==> src/rtl/word_unpacker.sv <==
// Streams the 8-bit pixels of accepted 32-bit words, least-significant byte first,
// stopping after a programmed pixel count. All outputs are registered.
module word_unpacker #(
  parameter int WORD_WIDTH = 32,
  parameter int PIX_WIDTH  = 8,
  parameter int CNT_WIDTH  = 16
) (
  input  logic                  CLK,
  input  logic                  RST,
  input  logic                  START,
  input  logic [CNT_WIDTH-1:0]  NPIX,
  input  logic                  IN_VALID,
  output logic                  IN_READY,
  input  logic [WORD_WIDTH-1:0] Din,
  output logic                  OUT_VALID,
  input  logic                  OUT_READY,
  output logic [PIX_WIDTH-1:0]  Dout,
  output logic                  LAST,
  output logic                  BUSY,
  output logic                  DONE
);

  localparam int LANES = WORD_WIDTH / PIX_WIDTH;
  localparam logic [CNT_WIDTH-1:0] REM_ONE = CNT_WIDTH'(1);

  typedef enum logic [1:0] {IDLE, FETCH, EMIT, FIN} state_t;

  state_t                state_reg, state_next;
  logic [CNT_WIDTH-1:0]  rem_reg, rem_next;
  logic [1:0]            lane_reg, lane_next;
  logic [WORD_WIDTH-1:0] buf_reg, buf_next;
  logic [PIX_WIDTH-1:0]  lane_pix [LANES];

  // Byte lanes of the word that will be held next cycle, so Dout can be registered.
  genvar gi;
  generate
    for (gi = 0; gi < LANES; gi++) begin : g_lane
      assign lane_pix[gi] = buf_next[gi*PIX_WIDTH +: PIX_WIDTH];
    end
  endgenerate

  always_ff @(posedge CLK or posedge RST) begin
    if (RST) begin
      state_reg <= IDLE;
    end else begin
      state_reg <= state_next;
    end
  end

  always_comb begin
    state_next = state_reg;
    rem_next   = rem_reg;
    lane_next  = lane_reg;
    buf_next   = buf_reg;
    case (state_reg)
      IDLE: begin
        if (START) begin
          if (NPIX != '0) begin
            rem_next   = NPIX;
            lane_next  = '0;
            state_next = FETCH;
          end else begin
            state_next = FIN;
          end
        end
      end
      FETCH: begin
        if (IN_VALID && IN_READY) begin
          buf_next   = Din;
          lane_next  = '0;
          state_next = EMIT;
        end
      end
      EMIT: begin
        if (OUT_VALID && OUT_READY) begin
          rem_next = rem_reg - REM_ONE;
          // The final pixel ends the transfer even mid-word; leftover lanes are dropped.
          if (rem_reg == REM_ONE) begin
            state_next = FIN;
          end else if (lane_reg == 2'd3) begin
            state_next = FETCH;
          end else begin
            lane_next = lane_reg + 2'd1;
          end
        end
      end
      FIN:     state_next = IDLE;
      default: state_next = IDLE;
    endcase
  end

  always_ff @(posedge CLK or posedge RST) begin
    if (RST) begin
      rem_reg   <= '0;
      lane_reg  <= '0;
      buf_reg   <= '0;
      IN_READY  <= 1'b0;
      OUT_VALID <= 1'b0;
      Dout      <= '0;
      LAST      <= 1'b0;
      BUSY      <= 1'b0;
      DONE      <= 1'b0;
    end else begin
      rem_reg   <= rem_next;
      lane_reg  <= lane_next;
      buf_reg   <= buf_next;
      IN_READY  <= (state_next == FETCH);
      OUT_VALID <= (state_next == EMIT);
      Dout      <= (state_next == EMIT) ? lane_pix[lane_next] : '0;
      LAST      <= (state_next == EMIT) && (rem_next == REM_ONE);
      BUSY      <= (state_next != IDLE);
      DONE      <= (state_next == FIN);
    end
  end

endmodule

==> config.mk <==
export PLATFORM = asap7
export DESIGN_NAME = word_unpacker
export DESIGN_NICKNAME = d
export VERILOG_FILES = /design/src/rtl/word_unpacker.sv
export SDC_FILE = /design/constraint.sdc
export NUM_CORES = 1
export LEC_CHECK = 0
export BUFFER_PORTS_ARGS = -buffer_cell BUFx2_ASAP7_75t_R
export CORE_AREA = 1 1 14.6 14.8
export CORNER = TC
export DETAILED_ROUTE_END_ITERATION = 6
export DIE_AREA = 0 0 15.6 15.8
export HOLD_SLACK_MARGIN = 10.0
export PLACE_DENSITY = 0.58
export SETUP_SLACK_MARGIN = 2.0
export SLEW_MARGIN = 20
export SYNTH_ARGS = -nofsm -noshare
export SYNTH_HDL_FRONTEND = slang
export SYNTH_SLANG_ARGS = --single-unit
export TNS_END_PERCENT = 5
==> constraint.sdc <==
# times in ps, capacitances in fF
create_clock -name CLK -period 541 [get_ports CLK]
set_input_delay 108.2 -clock CLK [delete_from_list [all_inputs] [get_ports CLK]]
set_output_delay 108.2 -clock CLK [all_outputs]
set_load 1 [all_outputs]
==> metrics.md <==
| Metric | Value |
|---|---|
| Setup bufs post-CTS | 0 |
| Min Tclk post-route | 426 ps |
| Tot GR Track Use | 0.0643 |
| Root Driver | BUFx4 |
| Chip width | between 15 and 20 um |
| Htree depth | 3 |
| YS warnings | 1 |
| Setup WS pre-CTS | 87.5 ps |
| Hold buffers post-CTS | 0 |
| Post-route cell area | 64.6 um^2 |
| Final HPWL DP | around 940 um |
| HP Class | in2async |
| Final hold vios | 0 |
| Die area | 246 um^2 |
| Worst-Skew Late Latency | 62 ps |
| Clk_skew | approximately 4.3 ps |
| Maximum clock insertion buffer count | 2 |
| Starting Density | 0.294 |
| Clk slew on worst S/H paths | around 22 ps |
| Post-route ant nets | 0 |
| First-pass GRT wire length | 2000 um |
| WS Path Type | reg2reg |
| Final wirelength | 1280 um |
| Biggest area consumer among synthesized cells | DFFASRHQNx1 |
| Status | completed |
| Startpoint types | flip-flop |
| Wire length on M4 | 143 um |
| RSZ-0062 raised after global routing | no |
| Port bufs | 65 |
| CP max stage cell | DFFASRHQNx1 |
| Total congestion overflow | 0 |
| Hold slack | 55.4 ps |
| Site Rows | 50 |
| DRT M2 WL | about 500 um |
| DR WL M3 | 584 um |
| Crit-path cells | NAND2x1 > AND5x1 > OR2x2 > OA21x2 > OA211x2 > AND5x1 > AND5x2 |
| Post-synthesis cell count | ~380 |
| Vias in the first global route | just under 4000 |
| Max Cap Viol | 0 |
| Diode count | 0 |
| Drt drc | 0 |
| Filler cells | 909 |
| Register area | 24.6 um^2 |
| Initial drt markers | 124 |
| Max reg flops | 32 |
| CTS tree | built |
| Post-DR wirelength/cell | 2.10 um |
| Final worst slack | 115 ps |
| Pleak | 41.8 nW |
| Number of vias per cell | 6.79 |
| Crit path required time | 586 ps |
| Worst Tran Pin Value | about 130 ps |
| Final TNS setup | 0 ps |
| Detailed-route via count | 4140 |
| Synth top area share | 0.457 |
| Worst Setup End Kind | flip-flop |
| Die Y-Extent | 15.8 um |
| Worst rel slew slack | 0.581 |
| Core box area | 183 um^2 |
| Cell mode on critical path | AND5x1 |
| GPL Wtd Cong | 0.567 |
| Post-DP Area | 62.6 um^2 |
| Final Setup Violations | 0 |
| Synthesized cell area | 53.9 um^2 |
| Crit path DAT | 471 ps |
| CP max FO | 17 |
| Tcrit/Tclk final | 0.788 |
| Slew Limit Fails | 0 |
| Number of synthesized register bits | 65 |
| Fin nets | 559 |
| Share of cells above drive strength 1 | 0.284 |
| Unique masters post-synth | 35 |
| Area delta synth->final | 19.9% |
| Max VDD drop | 1960 uV |
| 1st-pass router iterations | 4 |
| Crit-path max cell delay | about 110 ps |
| Area of the multi-input gates | 25.4 um^2 |
| CTS buffer count | 9 |
| Cells taking the most area after synthesis | DFFASRHQNx1, AO21x1, NOR2x1, OR2x2, INVx1 |
| Peak Freq | 2.35 GHz |
| Largest net degree at the start of global routing | 63 |
| Syn avg cell area | between 0.1 and 0.15 um^2 |
| Cell Pwr Density | 10400 nW/um^2 |
| Number of top-level pins | 66 |
| Register area share after synthesis | 0.457 |
| Sink Count | between 60 and 70 |
| CTS resizes | 0 |
| Core Util, Final | 0.353 |
==> synth_stat cells <==
library cell   n
AND2x2        15
AND2x4         1
AND3x1        15
AND3x2         1
AND4x1        10
AND5x1        10
AND5x2         1
AO21x1        65
AO221x2        1
AO32x1         9
AO33x2         7
AOI211x1       1
AOI21x1       11
AOI221x1       1
BUFx12f        1
BUFx2         17
BUFx3          2
BUFx4f         1
BUFx6f         2
DFFASRHQNx1   65
INVx1         39
NAND2x1       18
NAND2x2        1
NAND3x1        3
NOR2x1        39
OA211x2        4
OA21x2         6
OA221x2        1
OA31x2         1
OAI21x1        4
OR2x2         20
OR3x1          2
OR4x1          8
OR5x1          1
TIEHIx1        1
==> report_power, final <==
group	internal, mW	leakage, nW	total [mW]	switching (mW)
combinational	0.150	29.2	0.311	0.161
clock	0.0415	1.79	0.0948	0.0534
sequential	0.216	10.8	0.268	0.0522
total	0.407	41.8	0.674	0.267
==> worst max-delay path: cells and delay by family (launching register included) <==
family | cells | cell delay (ps)
AO/OA/AOI/OAI | 2 | 49
flip-flops | 1 | 110
AND/OR/NAND/NOR | 5 | 241
==> stage by stage <==
step           cells  total power, mW
2_1_floorplan    448            0.542
3_3_place_gp     593            0.578
3_5_place_dp     593            0.579
4_1_cts          608            0.674
5_1_grt          610            0.700
6_report         610            0.674
==> final timing paths <==
check	start	end	slack (ps)	depth (start not counted)
max in group asynchronous	RST	buf_reg[1]$_DFF_PP0_	384	4
hold / removal	RST	rem_reg[2]$_DFF_PP0_	55	2
min in group CLK	Din[21]	buf_reg[21]$_DFF_PP0_	66	2
setup / recovery	state_reg[0]$_DFF_PP0_	LAST$_DFF_PP0_	115	7
setup reg to reg	state_reg[0]$_DFF_PP0_	LAST$_DFF_PP0_	115	7
hold reg to reg	buf_reg[17]$_DFF_PP0_	buf_reg[17]$_DFF_PP0_	67	2
==> kinds of logic after synthesis <==
| kind of cell | synth area share |
|---|---|
| and+or+nand+nor | 0.257 |
| AOI/OAI and AO/OA | 0.215 |
| DFF | 0.457 |
| buffers and inverters | 0.0704 |
| other | 0.000812 |
==> layer usage <==
layer  vias up  part of all wire  track usage
M3         288              0.46        0.120
M1        1525                 -            -
M7           -                 0            0
M4          43              0.11       0.0242
M2        2284              0.39        0.152
M6           0                 0            0
M5           0             0.036       0.0201
==> cells in the final DEF (no fill, tap or decap), types with 6 or more instances in the layout <==
cell and n:
DFFASRHQNx1 65, OR2x2 20, OR4x1 8, OA21x2 6
NOR2x1 39, AND3x1 15, AO32x1 9, INVx1 38
BUFx4 9, AO21x1 65, AND4x1 10, AOI21x1 11
AND2x2 15, BUFx2 66, AND5x1 10, NAND2x1 18
TIEHIx1 65, AO33x2 7
==> layout make-up <==
class / instances / area share
clock buffers: 11 / 0.0181
flip-flops and latches: 65 / 0.381
repair buffers: 70 / 0.0864
inverters: 39 / 0.0266
well taps: 100 / 0.0451
tie cells: 65 / 0.0440
clock inverters: 4 / 0.00542
multi-input cells: 256 / 0.393
Note: power is estimated with default switching activity, not from simulation.
